Note: the PDK is modified. The flow below ran on IHP SG13G2 with a modified .lib file, in which the cells' delays, pin capacitances and power were randomly rescaled. The results are therefore not those of the original IHP SG13G2. The other PDK files (.lef, .gds, wire RC) are unchanged.

$ cat config.mk
export PLATFORM = ihp-sg13g2
export DESIGN_NAME = pc_redirect_ctrl_flat
export DESIGN_NICKNAME = d
export VERILOG_FILES = /design/src/rtl/pc_redirect_ctrl_if.sv /design/src/rtl/pc_redirect_ctrl.sv /design/src/flat_wrapper.sv
export SDC_FILE = /design/constraint.sdc
export NUM_CORES = 1
export LEC_CHECK = 0
export ABC_CLOCK_PERIOD_IN_PS = 3320
export BUFFER_PORTS_ARGS = -buffer_cell sg13g2_buf_4
export CAP_MARGIN = 20
export CORE_AREA = 25 25 162 165
export DETAILED_ROUTE_END_ITERATION = 8
export DIE_AREA = 0 0 187 190
export LIB_FILES = /design/modified/sg13g2_stdcell_typ_1p20V_25C.lib
export PLACE_DENSITY = 0.95
export SLEW_MARGIN = 20
export SYNTH_ARGS = -nofsm -noshare
export SYNTH_HDL_FRONTEND = slang
export SYNTH_SLANG_ARGS = --single-unit
$ cat constraint.sdc
create_clock -name clk -period 3.32 [get_ports clk]
set_input_delay 0 -clock clk [delete_from_list [all_inputs] [get_ports clk]]
set_output_delay 0 -clock clk [all_outputs]
set_load 0.02 [all_outputs]
$ cat src/rtl/pc_redirect_ctrl_if.sv
// Request, stack and PC-redirect signals between the pipeline, the stack port and the
// control-flow sequencer. The master side drives requests; the slave side is the sequencer.
interface pc_redirect_ctrl_if;
  logic        int_req;
  logic        jmp_req;
  logic [31:0] jmp_dst;
  logic        ret_req;
  logic        pipe_stall_in;
  logic [31:0] pc_cur;
  logic [15:0] stk_rdata;
  logic        stk_push;
  logic        stk_pop;
  logic [15:0] stk_wdata;
  logic        pc_int;
  logic        pc_jmp;
  logic        pc_jwsp;
  logic [31:0] pc_dst;
  logic [31:0] pc_acc;
  logic        pc_stall;
  logic        flush;

  modport master (
    output int_req, jmp_req, jmp_dst, ret_req, pipe_stall_in, pc_cur, stk_rdata,
    input  stk_push, stk_pop, stk_wdata, pc_int, pc_jmp, pc_jwsp, pc_dst, pc_acc,
           pc_stall, flush
  );

  modport slave (
    input  int_req, jmp_req, jmp_dst, ret_req, pipe_stall_in, pc_cur, stk_rdata,
    output stk_push, stk_pop, stk_wdata, pc_int, pc_jmp, pc_jwsp, pc_dst, pc_acc,
           pc_stall, flush
  );
endinterface

$ cat src/rtl/pc_redirect_ctrl.sv
// Control-flow sequencer: jumps, interrupt entry (two-word return-PC push) and
// RET/RTI (two-word pop). All outputs are registered and reflect the state being entered.
module pc_redirect_ctrl (
  input logic               clk,
  input logic               reset,
  pc_redirect_ctrl_if.slave bus
);

  typedef enum logic [2:0] {
    IDLE     = 3'd0,
    PUSH_HI  = 3'd1,
    PUSH_LO  = 3'd2,
    INT_GO   = 3'd3,
    POP_LO   = 3'd4,
    POP_HI   = 3'd5,
    POP_WAIT = 3'd6,
    RET_GO   = 3'd7
  } state_t;

  state_t      state_r;
  logic        int_pend_r;
  logic [31:0] saved_pc_r;
  logic [15:0] ret_lo_r;

  logic        idle_go_s;
  logic        accept_jmp_s;
  logic        accept_ret_s;
  logic        accept_int_s;

  // Acceptance in IDLE: jump beats return beats a pending interrupt
  assign idle_go_s    = (state_r == IDLE) && !bus.pipe_stall_in;
  assign accept_jmp_s = idle_go_s && bus.jmp_req;
  assign accept_ret_s = idle_go_s && !bus.jmp_req && bus.ret_req;
  assign accept_int_s = idle_go_s && !bus.jmp_req && !bus.ret_req && int_pend_r;

  // Sequencer state, pending interrupt and registered redirect/stack outputs
  always_ff @(posedge clk) begin
    if (reset) begin
      state_r       <= IDLE;
      int_pend_r    <= 1'b0;
      saved_pc_r    <= 32'h0000_0000;
      ret_lo_r      <= 16'h0000;
      bus.stk_push  <= 1'b0;
      bus.stk_pop   <= 1'b0;
      bus.stk_wdata <= 16'h0000;
      bus.pc_int    <= 1'b0;
      bus.pc_jmp    <= 1'b0;
      bus.pc_jwsp   <= 1'b0;
      bus.pc_dst    <= 32'h0000_0000;
      bus.pc_acc    <= 32'h0000_0000;
      bus.pc_stall  <= 1'b0;
      bus.flush     <= 1'b0;
    end else begin
      bus.stk_push  <= 1'b0;
      bus.stk_pop   <= 1'b0;
      bus.stk_wdata <= 16'h0000;
      bus.pc_int    <= 1'b0;
      bus.pc_jmp    <= 1'b0;
      bus.pc_jwsp   <= 1'b0;
      bus.flush     <= 1'b0;
      bus.pc_stall  <= bus.pipe_stall_in;
      // A new request wins over a same-cycle clear
      int_pend_r    <= bus.int_req | (int_pend_r & ~accept_int_s);
      case (state_r)
        IDLE: begin
          if (accept_jmp_s) begin
            bus.pc_jmp <= 1'b1;
            bus.pc_dst <= bus.jmp_dst;
            bus.flush  <= 1'b1;
            state_r    <= IDLE;
          end else if (accept_ret_s) begin
            bus.stk_pop  <= 1'b1;
            bus.pc_stall <= 1'b1;
            state_r      <= POP_LO;
          end else if (accept_int_s) begin
            saved_pc_r    <= bus.pc_cur;
            bus.stk_push  <= 1'b1;
            bus.stk_wdata <= bus.pc_cur[31:16];
            bus.pc_stall  <= 1'b1;
            state_r       <= PUSH_HI;
          end else begin
            state_r <= IDLE;
          end
        end
        PUSH_HI: begin
          bus.stk_push  <= 1'b1;
          bus.stk_wdata <= saved_pc_r[15:0];
          bus.pc_stall  <= 1'b1;
          state_r       <= PUSH_LO;
        end
        PUSH_LO: begin
          bus.pc_int <= 1'b1;
          bus.flush  <= 1'b1;
          state_r    <= INT_GO;
        end
        INT_GO: begin
          state_r <= IDLE;
        end
        POP_LO: begin
          bus.stk_pop  <= 1'b1;
          bus.pc_stall <= 1'b1;
          state_r      <= POP_HI;
        end
        POP_HI: begin
          // Low word answers the first pop
          ret_lo_r     <= bus.stk_rdata;
          bus.pc_stall <= 1'b1;
          state_r      <= POP_WAIT;
        end
        POP_WAIT: begin
          bus.pc_acc  <= {bus.stk_rdata, ret_lo_r};
          bus.pc_jwsp <= 1'b1;
          bus.flush   <= 1'b1;
          state_r     <= RET_GO;
        end
        RET_GO: begin
          state_r <= IDLE;
        end
        default: begin
          state_r <= IDLE;
        end
      endcase
    end
  end

endmodule

$ cat src/flat_wrapper.sv
// flat-port wrapper written by rule: the top's interface ports become plain ports
module pc_redirect_ctrl_flat 
  (clk, reset, bus_int_req, bus_jmp_req, bus_jmp_dst, bus_ret_req, bus_pipe_stall_in, bus_pc_cur, bus_stk_rdata, bus_stk_push, bus_stk_pop, bus_stk_wdata, bus_pc_int, bus_pc_jmp, bus_pc_jwsp, bus_pc_dst, bus_pc_acc, bus_pc_stall, bus_flush);
  pc_redirect_ctrl_if bus_i ();
  input logic clk;
  input logic reset;
  input wire logic [$bits(bus_i.int_req)-1:0] bus_int_req;
  input wire logic [$bits(bus_i.jmp_req)-1:0] bus_jmp_req;
  input wire logic [$bits(bus_i.jmp_dst)-1:0] bus_jmp_dst;
  input wire logic [$bits(bus_i.ret_req)-1:0] bus_ret_req;
  input wire logic [$bits(bus_i.pipe_stall_in)-1:0] bus_pipe_stall_in;
  input wire logic [$bits(bus_i.pc_cur)-1:0] bus_pc_cur;
  input wire logic [$bits(bus_i.stk_rdata)-1:0] bus_stk_rdata;
  output wire logic [$bits(bus_i.stk_push)-1:0] bus_stk_push;
  output wire logic [$bits(bus_i.stk_pop)-1:0] bus_stk_pop;
  output wire logic [$bits(bus_i.stk_wdata)-1:0] bus_stk_wdata;
  output wire logic [$bits(bus_i.pc_int)-1:0] bus_pc_int;
  output wire logic [$bits(bus_i.pc_jmp)-1:0] bus_pc_jmp;
  output wire logic [$bits(bus_i.pc_jwsp)-1:0] bus_pc_jwsp;
  output wire logic [$bits(bus_i.pc_dst)-1:0] bus_pc_dst;
  output wire logic [$bits(bus_i.pc_acc)-1:0] bus_pc_acc;
  output wire logic [$bits(bus_i.pc_stall)-1:0] bus_pc_stall;
  output wire logic [$bits(bus_i.flush)-1:0] bus_flush;
  assign bus_i.int_req = bus_int_req;
  assign bus_i.jmp_req = bus_jmp_req;
  assign bus_i.jmp_dst = bus_jmp_dst;
  assign bus_i.ret_req = bus_ret_req;
  assign bus_i.pipe_stall_in = bus_pipe_stall_in;
  assign bus_i.pc_cur = bus_pc_cur;
  assign bus_i.stk_rdata = bus_stk_rdata;
  assign bus_stk_push = bus_i.stk_push;
  assign bus_stk_pop = bus_i.stk_pop;
  assign bus_stk_wdata = bus_i.stk_wdata;
  assign bus_pc_int = bus_i.pc_int;
  assign bus_pc_jmp = bus_i.pc_jmp;
  assign bus_pc_jwsp = bus_i.pc_jwsp;
  assign bus_pc_dst = bus_i.pc_dst;
  assign bus_pc_acc = bus_i.pc_acc;
  assign bus_pc_stall = bus_i.pc_stall;
  assign bus_flush = bus_i.flush;
  pc_redirect_ctrl u_core (.clk(clk), .reset(reset), .bus(bus_i));
endmodule
$ cat ihp-sg13g2_excerpts/config.mk
# Some lines of ihp-sg13g2/config.mk
# The design's config.mk overrides what is set with ?=.
export DONT_USE_CELLS += \
sg13g2_lgcp_1 \
sg13g2_sighold \
sg13g2_slgcp_1 \
sg13g2_dfrbp_2
export CORE_MARGIN ?= 17.5
export PLACE_DENSITY ?= 0.65
export MIN_ROUTING_LAYER    ?= Metal2
export MAX_ROUTING_LAYER    ?= Metal5
$ cat ihp-sg13g2_excerpts/tech.lef
# Some lines of ihp-sg13g2/lef/sg13g2_tech.lef
LAYER Metal1
  TYPE ROUTING ;
  DIRECTION HORIZONTAL ;
  PITCH 0.42 ;
  WIDTH 0.16 ;
END Metal1
LAYER Metal2
  TYPE ROUTING ;
  DIRECTION VERTICAL ;
  PITCH 0.48 ;
  WIDTH 0.20 ;
END Metal2
LAYER Metal3
  TYPE ROUTING ;
  DIRECTION HORIZONTAL ;
  PITCH 0.42 ;
  WIDTH 0.20 ;
END Metal3
LAYER Metal4
  TYPE ROUTING ;
  DIRECTION VERTICAL ;
  PITCH 0.48 ;
  WIDTH 0.20 ;
END Metal4
LAYER Metal5
  TYPE ROUTING ;
  DIRECTION HORIZONTAL ;
  PITCH 0.42 ;
  WIDTH 0.20 ;
END Metal5
# Some lines of ihp-sg13g2/lef/sg13g2_stdcell.lef
SITE CoreSite
  CLASS CORE ;
  SIZE 0.48 BY 3.78 ;
END CoreSite
$ cat ihp-sg13g2_excerpts/setRC.tcl
# Some lines of ihp-sg13g2/setRC.tcl
# kohm/um and pF/um, for estimates until the routed wires are extracted.
set_layer_rc -layer Metal2 -resistance 2.53519E-03 -capacitance 1.69121E-04
set_layer_rc -layer Metal3 -resistance 1.54329E-03 -capacitance 1.82832E-04
set_layer_rc -layer Metal4 -resistance 6.31424E-04 -capacitance 1.66454E-04
set_layer_rc -layer Metal5 -resistance 6.84051E-04 -capacitance 8.57431E-05
set_wire_rc -signal -resistance 2.07259E-03 -capacitance 1.73072E-04
set_wire_rc -clock -resistance 2.48603E-03 -capacitance 1.44812E-04
$ cat ihp-sg13g2_excerpts/modified/cells.lib
/* modified .lib: these are not the original PDK's values */
/* Excerpt of the modified library that the flow read. It holds, for a selection of cell families,
   the type with the most instances after synthesis of run 1. Some cells of the worst setup path
   after synthesis of run 1 are included. Delay tables are given for some arcs of that path, cut to
   the rows and columns near its slews and loads. Where several tables fit an arc's edges, the
   slowest sets its delay; tables that set no delay on this path are left out. The other tables are
   samples, cut to their first index points. Other cells, attributes and tables are omitted. */
/* /design/modified/sg13g2_stdcell_typ_1p20V_25C.lib (modified) */
library (sg13g2_stdcell_typ_1p20V_25C) {
  delay_model : table_lookup;
  capacitive_load_unit (1,pf);
  leakage_power_unit : "1pW";
  time_unit : "1ns";
  voltage_unit : "1V";
  nom_voltage : 1.2;
  power_lut_template (POWER_7x7ds1) {
    variable_1 : input_transition_time;
    variable_2 : total_output_net_capacitance;
  }
  lu_table_template (TIMING_DELAY_7x7ds1) {
    variable_1 : input_net_transition;
    variable_2 : total_output_net_capacitance;
  }
  power_lut_template (passive_POWER_7x1ds1) {
    variable_1 : input_transition_time;
  }
  cell (sg13g2_a21oi_1) {
    area : 9.072;
    cell_leakage_power : 162.557;
    pin (Y) {
      direction : "output";
      function : "!((A1*A2)+B1)";
      timing () {
        related_pin : "A1";
        timing_sense : negative_unate;
        timing_type : combinational;
        cell_rise (TIMING_DELAY_7x7ds1) {
          index_1 ("0.0186, 0.0966");
          index_2 ("0.001, 0.0234, 0.039");
          values ( \
            "0.0379973, 0.144749, 0.217676", \
            "0.0588447, 0.171041, 0.244311" \
          );
        }
      }
    }
    pin (A1) {
      direction : "input";
      capacitance : 0.00364684;
    }
    pin (A2) {
      direction : "input";
      capacitance : 0.00368988;
    }
    pin (B1) {
      direction : "input";
      capacitance : 0.00348273;
    }
  }
  cell (sg13g2_and2_1) {
    area : 9.072;
    cell_leakage_power : 206.415;
    pin (X) {
      direction : "output";
      function : "(A*B)";
    }
    pin (A) {
      direction : "input";
      capacitance : 0.00284767;
    }
    pin (B) {
      direction : "input";
      capacitance : 0.00284045;
    }
  }
  cell (sg13g2_and3_2) {
    area : 12.7008;
    pin (X) {
      direction : "output";
      function : "(A*B*C)";
      timing () {
        related_pin : "B";
        timing_sense : positive_unate;
        timing_type : combinational;
        cell_rise (TIMING_DELAY_7x7ds1) {
          index_1 ("0.0186, 0.0966");
          index_2 ("0.001, 0.0468");
          values ( \
            "0.107774, 0.186939", \
            "0.13669, 0.216209" \
          );
        }
      }
    }
    pin (A) {
      direction : "input";
      capacitance : 0.002861;
    }
    pin (B) {
      direction : "input";
      capacitance : 0.00282684;
    }
    pin (C) {
      direction : "input";
      capacitance : 0.00283118;
    }
  }
  cell (sg13g2_buf_16) {
    area : 45.36;
    pin (X) {
      direction : "output";
      function : "A";
      timing () {
        related_pin : "A";
        timing_sense : positive_unate;
        timing_type : combinational;
        cell_rise (TIMING_DELAY_7x7ds1) {
          index_1 ("0.0186, 0.0966");
          index_2 ("0.001, 0.3744");
          values ( \
            "0.0666038, 0.154631", \
            "0.111396, 0.200843" \
          );
        }
      }
    }
    pin (A) {
      direction : "input";
      capacitance : 0.0254044;
    }
  }
  cell (sg13g2_buf_2) {
    area : 9.072;
    cell_leakage_power : 304.996;
    pin (X) {
      direction : "output";
      function : "A";
    }
    pin (A) {
      direction : "input";
      capacitance : 0.0039027;
    }
  }
  cell (sg13g2_buf_4) {
    area : 14.5152;
    pin (X) {
      direction : "output";
      function : "A";
      timing () {
        related_pin : "A";
        timing_sense : positive_unate;
        timing_type : combinational;
        cell_rise (TIMING_DELAY_7x7ds1) {
          index_1 ("0.0966, 0.174, 0.3294");
          index_2 ("0.001, 0.0936, 0.156");
          values ( \
            "0.133949, 0.225331, 0.277445", \
            "0.169062, 0.263387, 0.3153", \
            "0.221359, 0.32207, 0.372669" \
          );
        }
      }
    }
    pin (A) {
      direction : "input";
      capacitance : 0.0055162;
    }
  }
  cell (sg13g2_buf_8) {
    area : 23.5872;
    pin (X) {
      direction : "output";
      function : "A";
      timing () {
        related_pin : "A";
        timing_sense : positive_unate;
        timing_type : combinational;
        cell_fall (TIMING_DELAY_7x7ds1) {
          index_1 ("0.0186, 0.0966, 0.174");
          index_2 ("0.001, 0.1872, 0.312");
          values ( \
            "0.0750186, 0.153015, 0.195519", \
            "0.119236, 0.198672, 0.241248", \
            "0.148675, 0.230686, 0.27328" \
          );
        }
      }
    }
    pin (A) {
      direction : "input";
      capacitance : 0.012763;
    }
  }
  cell (sg13g2_dfrbpq_1) {
    area : 48.9888;
    cell_leakage_power : 760.669;
    pin (Q) {
      direction : "output";
      function : "IQ";
      timing () {
        related_pin : "CLK";
        timing_sense : non_unate;
        timing_type : rising_edge;
        cell_fall (TIMING_DELAY_7x7ds1) {
          index_1 ("0.0186, 0.0966, 0.174");
          index_2 ("0.001, 0.0234");
          values ( \
            "0.152742, 0.207027", \
            "0.189975, 0.244384", \
            "0.215005, 0.269386" \
          );
        }
      }
    }
    pin (CLK) {
      direction : "input";
      capacitance : 0.00407143;
      internal_power () {
        rise_power (passive_POWER_7x1ds1) {
          index_1 ("0.0186, 0.0966, 0.174");
          values ( \
            "0.0122619, 0.0118332, 0.0118625" \
          );
        }
      }
    }
    pin (D) {
      direction : "input";
      capacitance : 0.00208684;
    }
    pin (RESET_B) {
      direction : "input";
      capacitance : 0.00747739;
    }
    ff (IQ,IQN) {
      clear : "RESET_B'";
      clocked_on : "CLK";
      next_state : "D";
    }
  }
  cell (sg13g2_inv_1) {
    area : 5.4432;
    cell_leakage_power : 56.7029;
    pin (Y) {
      direction : "output";
      function : "!(A)";
      timing () {
        related_pin : "A";
        timing_sense : negative_unate;
        timing_type : combinational;
        cell_rise (TIMING_DELAY_7x7ds1) {
          index_1 ("0.0186, 0.0966, 0.174");
          index_2 ("0.001, 0.0234, 0.039");
          values ( \
            "0.0238551, 0.0984804, 0.148639", \
            "0.0462067, 0.14776, 0.199917", \
            "0.0573728, 0.186795, 0.245035" \
          );
        }
      }
    }
    pin (A) {
      direction : "input";
      capacitance : 0.00392841;
    }
  }
  cell (sg13g2_mux2_1) {
    area : 18.144;
    cell_leakage_power : 197.071;
    pin (X) {
      direction : "output";
      function : "(!S*A0)+(S*A1)";
      timing () {
        related_pin : "S";
        timing_sense : negative_unate;
        timing_type : combinational;
        when : "(A0 * !A1)";
        cell_fall (TIMING_DELAY_7x7ds1) {
          index_1 ("0.0186, 0.0966, 0.174");
          index_2 ("0.001, 0.0234, 0.039");
          values ( \
            "0.117816, 0.173981, 0.204689", \
            "0.146193, 0.202297, 0.233109", \
            "0.164276, 0.22028, 0.251218" \
          );
        }
      }
      internal_power () {
        related_pin : "S";
        rise_power (POWER_7x7ds1) {
          index_1 ("0.0186, 0.0966, 0.174");
          index_2 ("0.001, 0.0234");
          values ( \
            "0.00889523, 0.00926822", \
            "0.00880572, 0.0091598", \
            "0.00877515, 0.00905984" \
          );
        }
      }
    }
    pin (A0) {
      direction : "input";
      capacitance : 0.00319763;
    }
    pin (A1) {
      direction : "input";
      capacitance : 0.0033173;
    }
    pin (S) {
      direction : "input";
      capacitance : 0.00580786;
    }
  }
  cell (sg13g2_nand3_1) {
    area : 9.072;
    cell_leakage_power : 73.2352;
    pin (Y) {
      direction : "output";
      function : "!(A*B*C)";
      timing () {
        related_pin : "A";
        timing_sense : negative_unate;
        timing_type : combinational;
        cell_rise (TIMING_DELAY_7x7ds1) {
          index_1 ("0.0186, 0.0966");
          index_2 ("0.001, 0.0234, 0.039");
          values ( \
            "0.0268995, 0.0938566, 0.139257", \
            "0.0517589, 0.138986, 0.185847" \
          );
        }
      }
      internal_power () {
        related_pin : "C";
        rise_power (POWER_7x7ds1) {
          index_1 ("0.0186, 0.0966");
          index_2 ("0.001, 0.0234, 0.039");
          values ( \
            "0.00188598, 0.00189554, 0.00186377", \
            "0.00171573, 0.00180998, 0.00180533" \
          );
        }
      }
    }
    pin (A) {
      direction : "input";
      capacitance : 0.00400288;
    }
    pin (B) {
      direction : "input";
      capacitance : 0.00418319;
    }
    pin (C) {
      direction : "input";
      capacitance : 0.00414105;
    }
  }
  cell (sg13g2_nor2b_1) {
    area : 9.072;
    cell_leakage_power : 184.966;
    pin (Y) {
      direction : "output";
      function : "!(A+!B_N)";
    }
    pin (A) {
      direction : "input";
      capacitance : 0.00289425;
    }
    pin (B_N) {
      direction : "input";
      capacitance : 0.00224327;
    }
  }
  cell (sg13g2_nor4_2) {
    area : 21.7728;
    pin (Y) {
      direction : "output";
      function : "!(A+B+C+D)";
      timing () {
        related_pin : "C";
        timing_sense : negative_unate;
        timing_type : combinational;
        cell_rise (TIMING_DELAY_7x7ds1) {
          index_1 ("0.0186, 0.0966");
          index_2 ("0.001, 0.0468");
          values ( \
            "0.0823406, 0.329855", \
            "0.103649, 0.353366" \
          );
        }
      }
    }
    pin (A) {
      direction : "input";
      capacitance : 0.00570129;
    }
    pin (B) {
      direction : "input";
      capacitance : 0.00565999;
    }
    pin (C) {
      direction : "input";
      capacitance : 0.00561534;
    }
    pin (D) {
      direction : "input";
      capacitance : 0.00547863;
    }
  }
  cell (sg13g2_o21ai_1) {
    area : 9.072;
    cell_leakage_power : 205.157;
    pin (Y) {
      direction : "output";
      function : "!((A1+A2)*B1)";
      timing () {
        related_pin : "A1";
        timing_sense : negative_unate;
        timing_type : combinational;
        cell_rise (TIMING_DELAY_7x7ds1) {
          index_1 ("0.0186, 0.0966");
          index_2 ("0.001, 0.0234, 0.039");
          values ( \
            "0.0648363, 0.216918, 0.321054", \
            "0.0924879, 0.248351, 0.352762" \
          );
        }
      }
    }
    pin (A1) {
      direction : "input";
      capacitance : 0.00401214;
    }
    pin (A2) {
      direction : "input";
      capacitance : 0.00397531;
    }
    pin (B1) {
      direction : "input";
      capacitance : 0.00381946;
    }
  }
  cell (sg13g2_or2_1) {
    area : 9.072;
    cell_leakage_power : 151.661;
    pin (X) {
      direction : "output";
      function : "(A+B)";
      timing () {
        related_pin : "A";
        timing_sense : positive_unate;
        timing_type : combinational;
        cell_rise (TIMING_DELAY_7x7ds1) {
          index_1 ("0.0186, 0.0966, 0.174");
          index_2 ("0.001, 0.0234, 0.039");
          values ( \
            "0.0434024, 0.0942026, 0.127646", \
            "0.0720184, 0.123222, 0.156706", \
            "0.0904727, 0.142345, 0.175798" \
          );
        }
      }
    }
    pin (A) {
      direction : "input";
      capacitance : 0.00357969;
    }
    pin (B) {
      direction : "input";
      capacitance : 0.00333082;
    }
  }
  cell (sg13g2_tiehi) {
    area : 7.2576;
    cell_leakage_power : 95.8091;
    pin (L_HI) {
      direction : "output";
      function : "1";
    }
  }
}
The following results are with the modified .lib, not the original.
# Cells and area after synthesis of run 1, for the excerpt's cell types
[synth_cells_by_type] lib_cell="dfrbpq_1" n=123 total_area_um2=6025.6
[synth_cells_by_type] lib_cell="nand3_1" n=66 total_area_um2=598.8
[synth_cells_by_type] lib_cell="a21oi_1" n=55 total_area_um2=499.0
[synth_cells_by_type] lib_cell="o21ai_1" n=51 total_area_um2=462.7
[synth_cells_by_type] lib_cell="mux2_1" n=48 total_area_um2=870.9
[synth_cells_by_type] lib_cell="nor2b_1" n=34 total_area_um2=308.4
[synth_cells_by_type] lib_cell="and2_1" n=32 total_area_um2=290.3
[synth_cells_by_type] lib_cell="buf_2" n=22 total_area_um2=199.6
[synth_cells_by_type] lib_cell="inv_1" n=21 total_area_um2=114.3
[synth_cells_by_type] lib_cell="buf_4" n=6 total_area_um2=87.1
[synth_cells_by_type] lib_cell="buf_8" n=2 total_area_um2=47.2
[synth_cells_by_type] lib_cell="or2_1" n=2 total_area_um2=18.1
[synth_cells_by_type] lib_cell="buf_16" n=1 total_area_um2=45.4
[synth_cells_by_type] lib_cell="nor4_2" n=1 total_area_um2=21.8
[synth_cells_by_type] lib_cell="and3_2" n=1 total_area_um2=12.7
[synth_cells_by_type] lib_cell="tiehi" n=1 total_area_um2=7.3
[synth_cells_by_type] lib_cell="other types (10)" n=52 total_area_um2=424.6
[synth_cells_by_type] lib_cell="all cells" n=518 total_area_um2=10033.6

# Cell delays on the worst setup path before layout of run 1
# Ideal clock, no wire load.
[synth_launch] path_type="register to register" launch_clk_at_ns=0.0000
[synth_path_arcs] lib_cell="dfrbpq_1" pins="CLK->Q" edge_in_out="rise->fall" input_slew_ns=0.0000 fanout=1 load_pF=0.0126 cell_delay_ns=0.1718
[synth_path_arcs] lib_cell="buf_8" pins="A->X" edge_in_out="fall->fall" input_slew_ns=0.0471 fanout=8 load_pF=0.0323 cell_delay_ns=0.1044
[synth_path_arcs] lib_cell="nor4_2" pins="C->Y" edge_in_out="fall->rise" input_slew_ns=0.0339 fanout=1 load_pF=0.0058 cell_delay_ns=0.1122
[synth_path_arcs] lib_cell="buf_4" pins="A->X" edge_in_out="rise->rise" input_slew_ns=0.1005 fanout=10 load_pF=0.0407 cell_delay_ns=0.1749
[synth_path_arcs] lib_cell="and3_2" pins="B->X" edge_in_out="rise->rise" input_slew_ns=0.0704 fanout=1 load_pF=0.0130 cell_delay_ns=0.1477
[synth_path_arcs] lib_cell="buf_8" pins="A->X" edge_in_out="rise->rise" input_slew_ns=0.0478 fanout=7 load_pF=0.0610 cell_delay_ns=0.1114
[synth_path_arcs] lib_cell="buf_16" pins="A->X" edge_in_out="rise->rise" input_slew_ns=0.0529 fanout=10 load_pF=0.0586 cell_delay_ns=0.1000
[synth_path_arcs] lib_cell="mux2_1" pins="S->X" edge_in_out="rise->fall" input_slew_ns=0.0356 fanout=1 load_pF=0.0021 cell_delay_ns=0.1268
[synth_path_end] t_arrival_ns=1.0493 required_time_ns=3.2005 path_slack_ns=2.1512

The following results are with the modified .lib, not the original.
==> results of run 1 <==
-- state kept, by name, summed over array words and instances (netlist names) --
name,flops
u_core.bus.pc_acc,32
u_core.bus.pc_dst,32
u_core.bus.stk_wdata,16
u_core.ret_lo_r,16
u_core.saved_pc_r,16
u_core.state_r,3
u_core.bus.flush,1
u_core.bus.pc_int,1
u_core.bus.pc_jmp,1
u_core.bus.pc_jwsp,1
u_core.bus.pc_stall,1
u_core.bus.stk_pop,1
u_core.bus.stk_push,1
u_core.int_pend_r,1
-- cell type report --
| cell class | instances | area, um^2 | area share |
|---|---|---|---|
| flip-flops and latches | 123 | 6030 | 0.361 |
| repair buffers | 382 | 5390 | 0.323 |
| multi-input cells | 324 | 3380 | 0.202 |
| tie cells | 123 | 893 | 0.0535 |
| clock buffers | 49 | 856 | 0.0513 |
| inverters | 21 | 114 | 0.00685 |
| clock inverters | 5 | 27.2 | 0.00163 |
-- worst register-to-register path, stage delays in order (launching register included) --
cell and delay, ns:
dfrbpq_1 0.26, nor4_2 0.31, buf_1 0.32, buf_1 0.28
buf_1 0.32, nand3_1 0.14, dlygate4sd3_1 0.51, a21oi_1 0.07
dlygate4sd3_1 0.47
-- power groups by stage --
stage	clock network [mW]	registers (mW)	logic [mW]
5_1_grt	1.29	2.42	0.750
4_1_cts	1.18	2.41	0.643
6_report	1.23	2.41	0.710
3_3_place_gp	0	2.43	0.509
2_1_floorplan	0	2.46	0.325
3_5_place_dp	0	2.44	0.525
-- per-stage QoR --
stage / setup slack (ns) / std cells / util / hold slack, ns / instance area [um^2]
global route: 0.432 / 1027 / 0.899 / 0.0274 / 16700
floorplan: 2.15 / 640 / - / 0.107 / 10900
detailed placement: 1.62 / 822 / 0.719 / 0.191 / 13300
CTS: 0.780 / 1027 / 0.899 / 0.0202 / 16700
global placement: 1.70 / 822 / 0.719 / 0.186 / 13300
finish: 0.521 / 1027 / 0.899 / 0.0468 / 16700
-- logic make-up after synthesis --
kind of cell / after synthesis / synth area share
simple gates: 169 / 0.152
flops: 123 / 0.601
compound gates: 107 / 0.0973
buf+inv: 70 / 0.0622
mux: 48 / 0.0868
other cells: 1 / 0.000723
-- worst paths after layout --
path | depth (start not counted) | from | end
max | 8 | u_core.state_r[1] | u_core.bus.pc_dst[20]
min reg2reg | 2 | u_core.ret_lo_r[7] | u_core.ret_lo_r[7]
min | 4 | bus_jmp_dst[9] | u_core.bus.pc_dst[9]
max reg2reg | 8 | u_core.state_r[1] | u_core.bus.pc_dst[20]
-- routing by layer --
metal	up-vias	global-route usage	routed length, um
Metal2	2946	0.351	18300
Metal3	397	0.162	12400
Metal1	2761	-	-
Metal5	-	0	4
Metal4	4	0.0312	3750
-- cells in the mapped netlist (all sizes together) --
library cell  number  area share
a221oi             1      0.0014
inv               21       0.011
dfrbpq           123        0.60
nand3b             2      0.0025
and2              32       0.029
nand4              1      0.0011
nor4               3      0.0043
or2                2      0.0018
nand3             66       0.060
nor2b             34       0.031
mux2              48       0.087
a21oi             55       0.050
buf               49       0.051
and3               1      0.0013
tiehi              1     0.00072
nand2             18       0.013
nor2               5      0.0040
or4                1      0.0014
o21ai             51       0.046
nor3               4      0.0036
==> run summary, run 1 <==
Worst path most repeated cell: buf_1
Routed WL: 34500 um
share of power burned in combinational logic: 0.163
Slew Viols, Final: 0
clock period minus worst slack: 2.80 ns
nets@finish: 1110
fraction of layout cells with a size suffix above 1: 0.218
PwrDens: 261 nW/um^2
I/O pin total: 173
Cell Chain, Critical Path: nor4_2 -> buf_1 -> buf_1 -> buf_1 -> nand3_1 -> dlygate4sd3_1 -> a21oi_1 -> dlygate4sd3_1
clock sinks: 123
Setup crit end kind: flip-flop
switching fraction of total power: 0.254
PnR Total Power: 4.35 mW
fillers: 434
Post-CTS Resized: 0
Antenna Nets Post-Route: 0
DRC violations left: 0
Hold Violations, Final: 0
syn_area_per_cell: 19.4 um^2
most common cell after layout, fill and taps aside: buf_4
Starting Density: 0.541
post-CTS setup buffers: 0
Worst path max stage delay: 0.51 ns
routed wire length per instance: 33.6 um
CTS clk-pin slew, worst paths: 0.05 ns
outcome: finished with violations
FF+latch count, synth: 123
area delta synth->final: 66.3%
max cap viols: 0
vias in the first global route: 6191
Sw Pwr: 1.11 mW
synthesized instance count: 518
CTS tree: built
internal cell power: 3.24 mW
TNS Setup: 0 ns
DP HPWL: 18700 um
family with the most delay on the worst path: buffers and inverters
Seq/Total Area, Yosys: 0.601
Mapped Area: 10000 um^2
hold_buf cts: 151
worst skew pair latency: 0.63 ns
CP Buf/Inv Count: 5
CTS Buffer Depth: 3
GP Congestion: 0.571
Yosys cell types: 26
Root Driver: buf_4
Worst Max-Slew Pin Slew: 0.511 ns
Setup Crit Path Kind: flip-flop to flip-flop
Max IR drop VDD: 3.64 mV
Crit-path slowest cell: dlygate4sd3_1
Yosys warning count: 1
worst min-delay path class: input port to flip-flop
critical path data arrival time: 3.29 ns
fin crit share: 0.843
antenna cells: 0
DR pass1 iterations: 5
max-fanout violation count: 1
Fmax achieved: 357 MHz
Core ar.: 18600 um^2
first-pass GRT wire length: 50600 um
LEAKAGE: 496 nW
Setup-failing EPs final: 0
worst reg2reg setup slack: 0.52 ns
CTS H-tree depth: 5
Die Wd: 187 um
# port buffers: 172
Sequential Power Share: 0.555
CTS Buf Count: 49
Via density: 5.95
Total GRT Usage: 0.130
GRT Residual Overflow: 0
WP data required: 3.81 ns
startpoint class of the critical path: flip-flop
Crit Path Max Fanout: 8
Die Height: 190 um
Tapcells: 0
Slew HR: 0.796
RSZ-0062 raised after global routing: false
die area: 35500 um^2
routed vias: 6108
DRT iter0 DRCs: 638
Site Rows: 36
initial antenna violation count: 0
most frequent cells in the layout: buf_4, dlygate4sd3_1, dfrbpq_1, tiehi, nand3_1
Clock Skews: 0.0190 ns
failing checks: fanout limit
maximum number of pins on one net before global-route repair: 17
Clock power frac: 0.282
No activity file was read; power rests on OpenSTA's default activity.
==> run 2, diff against run 1 <==
ABC_AREA = 1   (was default)
ABC_CLOCK_PERIOD_IN_PS = 2350   (was 3320)
CORE_AREA = 25 25 168 171   (was 25 25 162 165)
DIE_AREA = 0 0 193 196   (was 0 0 187 190)
PLACE_DENSITY = 0.88   (was 0.95)
clock period = 2.35 ns   (was 3.32 ns; I/O delays follow)
The following results are with the modified .lib, not the original.
==> run summary, run 2 <==
Hold Violations, Final: 0
internal cell power: 5.22 mW
PnR Total Power: 6.77 mW
LEAKAGE: 707 nW
Max IR drop VDD: 6.36 mV
top post-synthesis cells by area: dfrbpq_1, nor2_1, a21oi_1, nor3_1, o21ai_1
first-pass GRT wire length: 48500 um
clock period minus worst slack: 2.19 ns
Slew Viols, Final: 0
Antenna Nets Post-Route: 0
outcome: finished with violations
count leader, synth: dfrbpq_1
worst min-delay path class: input port to flip-flop
FF+latch count, synth: 123
vias in the first global route: 5967
Crit Path Max Fanout: 8
Site Rows: 38
syn_area_per_cell: 17.4 um^2
Mapped Area: 9390 um^2
Cell Chain, Critical Path: nor2_2 -> nand2_2 -> nor2b_2 -> inv_1 -> buf_1 -> buf_1 -> nor2_1 -> nor3_1 -> dlygate4sd3_1
Clock Skews: 0.0125 ns
cell total after placement: 854
PwrDens: 406 nW/um^2
# port buffers: 172
Setup Crit Path Kind: flip-flop to flip-flop
Setup-failing EPs final: 0
CTS Buffer Depth: 3
startpoint class of the critical path: flip-flop
Routed WL: 33200 um
Most Crowded Layer GR: Metal2
DRT iter0 DRCs: 518
routed vias: 6006
switching fraction of total power: 0.229
Clock power frac: 0.423
Crit-path slowest cell: dlygate4sd3_1
DP HPWL: 18200 um
Yosys cell types: 17
area delta synth->final: 77.6%
GRT Residual Overflow: 0
CTS H-tree depth: 5
Die Height: 196 um
Synth top area share: 0.641
Setup WS pre-CTS: 0.758 ns
GP Congestion: 0.581
routed wire length per instance: 31.7 um
maximum number of pins on one net before global-route repair: 17
Worst path max stage delay: 0.51 ns
Top Registers: u_core.bus.pc_acc: 32 flops, u_core.bus.pc_dst: 32 flops
GR Layer Usage Metal4: 0.0189
RSZ-0062 raised after global routing: false
Yosys warning count: 1
worst setup margin: 0.160 ns
Slew HR: 0.850
antenna cells: 0
worst skew pair latency: 0.54 ns
max cap viols: 0
Root Driver: buf_8
placed cell areas: 12900 um^2
synthesized instance count: 540
Worst Max-Slew Pin Slew: 0.377 ns
I/O pin total: 173
Sw Pwr: 1.55 mW
DR pass1 iterations: 4
CTS clk-pin slew, worst paths: 0.04 ns
most frequent cells in the layout: buf_4, dlygate4sd3_1, dfrbpq_1, tiehi, nor2_1
Worst path most repeated cell: buf_1
Finished Cell Area: 16700 um^2
Metal2 usage: 0.337
area leader, netlist: dfrbpq_1
fraction of layout cells with a size suffix above 1: 0.215
critical path data arrival time: 2.59 ns
Total GRT Usage: 0.118
Tapcells: 0
max-fanout violation count: 1
WP data required: 2.75 ns
Fmax achieved: 457 MHz
die area: 37800 um^2
Setup crit end kind: flip-flop
share of power burned in combinational logic: 0.087
Sequential Power Share: 0.491
Via density: 5.74
Seq/Total Area, Yosys: 0.641
family with the most delay on the worst path: buffers and inverters
fin crit share: 0.932
failing checks: fanout limit
DRC violations left: 0
most common cell after layout, fill and taps aside: buf_4
Layout Cells excl Fill: 1046
nets@finish: 1129
Main synth FF type: dfrbpq_1
TNS Setup: 0 ns
Synth top cells by count: dfrbpq_1, nor2_1, a21oi_1, inv_1, nor3_1
CTS tree: built
Starting Density: 0.459
CTS Buf Count: 49
Core ar.: 20500 um^2
clock sinks: 123
Metal3 Use GR: 0.139
initial antenna violation count: 0
CP Buf/Inv Count: 4
Die Wd: 193 um
[run 2: changes by cell type after synthesis, sizes merged, moves of 3 or more]
| cell | previous run | this run |
|---|---|---|
| nor4 | 3 | 16 |
| mux2 | 48 | 0 |
| nor2b | 34 | 19 |
| and2 | 32 | 0 |
| nor3 | 4 | 54 |
| inv | 21 | 57 |
| nor2 | 5 | 110 |
| nand2 | 18 | 6 |
| nand3 | 66 | 0 |
| a21oi | 55 | 69 |
| o21ai | 51 | 48 |
| buf | 49 | 36 |
[run 2: cell families (layout without fill, tap and decap cells)]
group,count (synthesis),count (layout),share of synthesized area
buf+inv,93,477,0.0630
other cells,1,123,0.000772
simple gates,205,205,0.181
compound gates,118,118,0.114
flops,123,123,0.641
[run 2: metal layers]
| metal | part of all wire | vias up | wire, um |
|---|---|---|---|
| Metal3 | 0.34 | 397 | 11300 |
| Metal2 | 0.56 | 2847 | 18500 |
| Metal5 | 0.00036 | - | 12 |
| Metal4 | 0.10 | 2 | 3320 |
| Metal1 | - | 2760 | - |
[run 2: power by group through the flow]
stage | Clock (mW) | Combinational [mW] | Sequential, mW
finish | 2.86 | 0.587 | 3.32
global route | 2.97 | 0.627 | 3.32
CTS | 2.80 | 0.541 | 3.31
detailed placement | 0 | 0.421 | 3.35
global placement | 0 | 0.412 | 3.34
floorplan | 0 | 0.177 | 3.37
[run 2: area by class of cell]
class                      instances  area, um^2
clock buffer                      49        1500
clock inverter                     5        27.2
fill                             642        3790
inverter                          57         310
multi-input combinational        323        2770
sequential                       123        6030
tie                              123         893
timing repair buffer             366        5160
[run 2: worst paths after layout]
kind                                    startpoint                    end  slack [ns]  cells past startpoint
worst max-delay path             u_core.state_r[1]   u_core.bus.pc_dst[4]        0.16                      9
worst min-delay path               bus_jmp_dst[17]  u_core.bus.pc_dst[17]        0.13                      4
worst max register to register   u_core.state_r[1]   u_core.bus.pc_dst[4]        0.16                      9
worst min register to register  u_core.ret_lo_r[1]   u_core.bus.pc_acc[1]        0.29                      2
[run 2: through the flow]
step	util	hold slack, ns
global placement	0.630	0.184
global route	0.815	0.123
CTS	0.815	0.105
detailed placement	0.630	0.185
floorplan	-	0.107
finish	0.815	0.127
[run 2: timing repair]
| action | in CTS | in global routing |
|---|---|---|
| hold buffers | 138 | 0 |
| endpoints found under the setup margin | 0 | 0 |
| hold endpoints to repair | 109 | 0 |
| setup buffers | 0 | 0 |
| gates resized for setup | 0 | 0 |
[run 2: worst register-to-register path: cells and delay by family (launching register included)]
family,cells,stage delay (ns)
buffers and inverters,4,1.13
AND/OR/NAND/NOR,5,0.68
flip-flops,1,0.24
==> run 3, diff against run 2 <==
ABC_CLOCK_PERIOD_IN_PS = 1800   (was 2350)
clock period = 1.8 ns   (was 2.35 ns; I/O delays follow)
The following results are with the modified .lib, not the original.
==> run summary, run 3 (synthesis results as in run 2) <==
Slew Viols, Final: 0
Setup crit end kind: flip-flop
first-pass GRT wire length: 45800 um
Setup-failing EPs final: 0
I/O pin total: 173
outcome: finished with violations
CTS H-tree depth: 5
Max IR drop VDD: 7.87 mV
CTS Buffer Depth: 3
fillers: 661
Crit-path slowest cell: dlygate4sd3_1
Via density: 5.65
Setup Crit Path Kind: flip-flop to flip-flop
Fmax achieved: 573 MHz
Finished Cell Area: 16700 um^2
RSZ-0062 raised after global routing: true
routed wire length per instance: 30.1 um
maximum number of pins on one net before global-route repair: 17
clock sinks: 123
Die Height: 196 um
DRT iter0 DRCs: 542
Starting Density: 0.459
Tapcells: 0
startpoint class of the critical path: flip-flop
Worst Max-Slew Pin Slew: 0.281 ns
WP data required: 2.21 ns
PwrDens: 526 nW/um^2
Die Wd: 193 um
critical path data arrival time: 2.16 ns
GRT Residual Overflow: 0
Routed WL: 31400 um
most common cell after layout, fill and taps aside: buf_4
worst skew pair latency: 0.54 ns
DRC violations left: 0
CP Buf/Inv Count: 3
failing checks: fanout limit
initial antenna violation count: 0
die area: 37800 um^2
Crit Path Max Fanout: 8
max-fanout violation count: 1
antenna cells: 0
Root Driver: buf_8
clock period minus worst slack: 1.74 ns
Layout Cells excl Fill: 1044
fraction of layout cells with a size suffix above 1: 0.229
Total GRT Usage: 0.110
# port buffers: 172
LEAKAGE: 698 nW
cell total after placement: 856
CTS clk-pin slew, worst paths: 0.03 ns
routed vias: 5898
Clock Skews: 0.0293 ns
area delta synth->final: 77.6%
GP Congestion: 0.581
CTS Buf Count: 49
family with the most delay on the worst path: buffers and inverters
nets@finish: 1127
placed cell areas: 12900 um^2
vias in the first global route: 5760
Hold Violations, Final: 0
Top Registers: u_core.bus.pc_acc: 32 flops, u_core.bus.pc_dst: 32 flops
max cap viols: 0
Slew HR: 0.888
Antenna Nets Post-Route: 0
CTS tree: built
Worst path max stage delay: 0.50 ns
Core ar.: 20500 um^2
Cell Chain, Critical Path: nor2_2 -> nand2_2 -> nor3_2 -> buf_8 -> buf_2 -> a21oi_1 -> dlygate4sd3_1 -> nor2_1
Site Rows: 38
DR pass1 iterations: 4
DP HPWL: 18000 um
worst min-delay path class: input port to flip-flop
fin crit share: 0.969
most frequent cells in the layout: buf_4, dlygate4sd3_1, dfrbpq_1, tiehi, nor2_1
run 3: layout make-up:
class | count | area (um^2) | area share
clock buffers | 49 | 1500 | 0.0901
flip-flops and latches | 123 | 6030 | 0.361
inverters | 57 | 316 | 0.0189
multi-input cells | 323 | 2790 | 0.167
tie cells | 123 | 893 | 0.0535
repair buffers | 364 | 5140 | 0.308
clock inverters | 5 | 27.2 | 0.00163
run 3: path summary, 6_finish.rpt:
kind | from | to | slack, ns | cells past startpoint
worst max register to register | u_core.state_r[1] | u_core.bus.stk_wdata[6] | 0.06 | 8
worst min-delay path | bus_jmp_dst[18] | u_core.bus.pc_dst[18] | 0.14 | 4
worst min register to register | u_core.ret_lo_r[12] | u_core.bus.pc_acc[12] | 0.29 | 2
worst max-delay path | u_core.state_r[1] | u_core.bus.stk_wdata[6] | 0.06 | 8
run 3: routing by layer:
| layer | wire length (um) | vias to the layer above | track usage |
|---|---|---|---|
| Metal4 | 2800 | 0 | 0.0129 |
| Metal2 | 17700 | 2784 | 0.313 |
| Metal5 | 0 | - | 0 |
| Metal1 | - | 2760 | - |
| Metal3 | 10900 | 354 | 0.134 |
run 3: per-stage QoR:
stage	util	total power, mW	setup WS (ns)	setup TNS [ns]	hold slack (ns)
2_1_floorplan	-	4.64	0.636	0	0.107
3_3_place_gp	0.631	4.90	0.485	0	0.183
3_5_place_dp	0.631	4.92	0.445	0	0.186
4_1_cts	0.812	8.66	0.0213	0	0.114
5_1_grt	0.815	8.98	-0.0371	-0.0569	0.104
6_report	0.815	8.78	0.0553	0	0.136
run 3: worst register-to-register path: stages (launching register included):
cell           delay, ns
dfrbpq_1            0.23
nor2_2              0.12
nand2_2             0.15
nor3_2              0.15
buf_8               0.15
buf_2               0.17
a21oi_1             0.11
dlygate4sd3_1       0.50
nor2_1              0.06
run 3: power by group:
group | switching (mW) | internal, mW | total, mW
Clock | 1.48 | 2.20 | 3.68
Combinational | 0.419 | 0.347 | 0.766
Sequential | 0.0558 | 4.28 | 4.33
run 3: timing repair:
action,CTS,global route
hold endpoints to repair,105,0
hold buffers,133,0
setup endpoints to repair,0,38
setup buffers,0,3
resized for setup,0,19
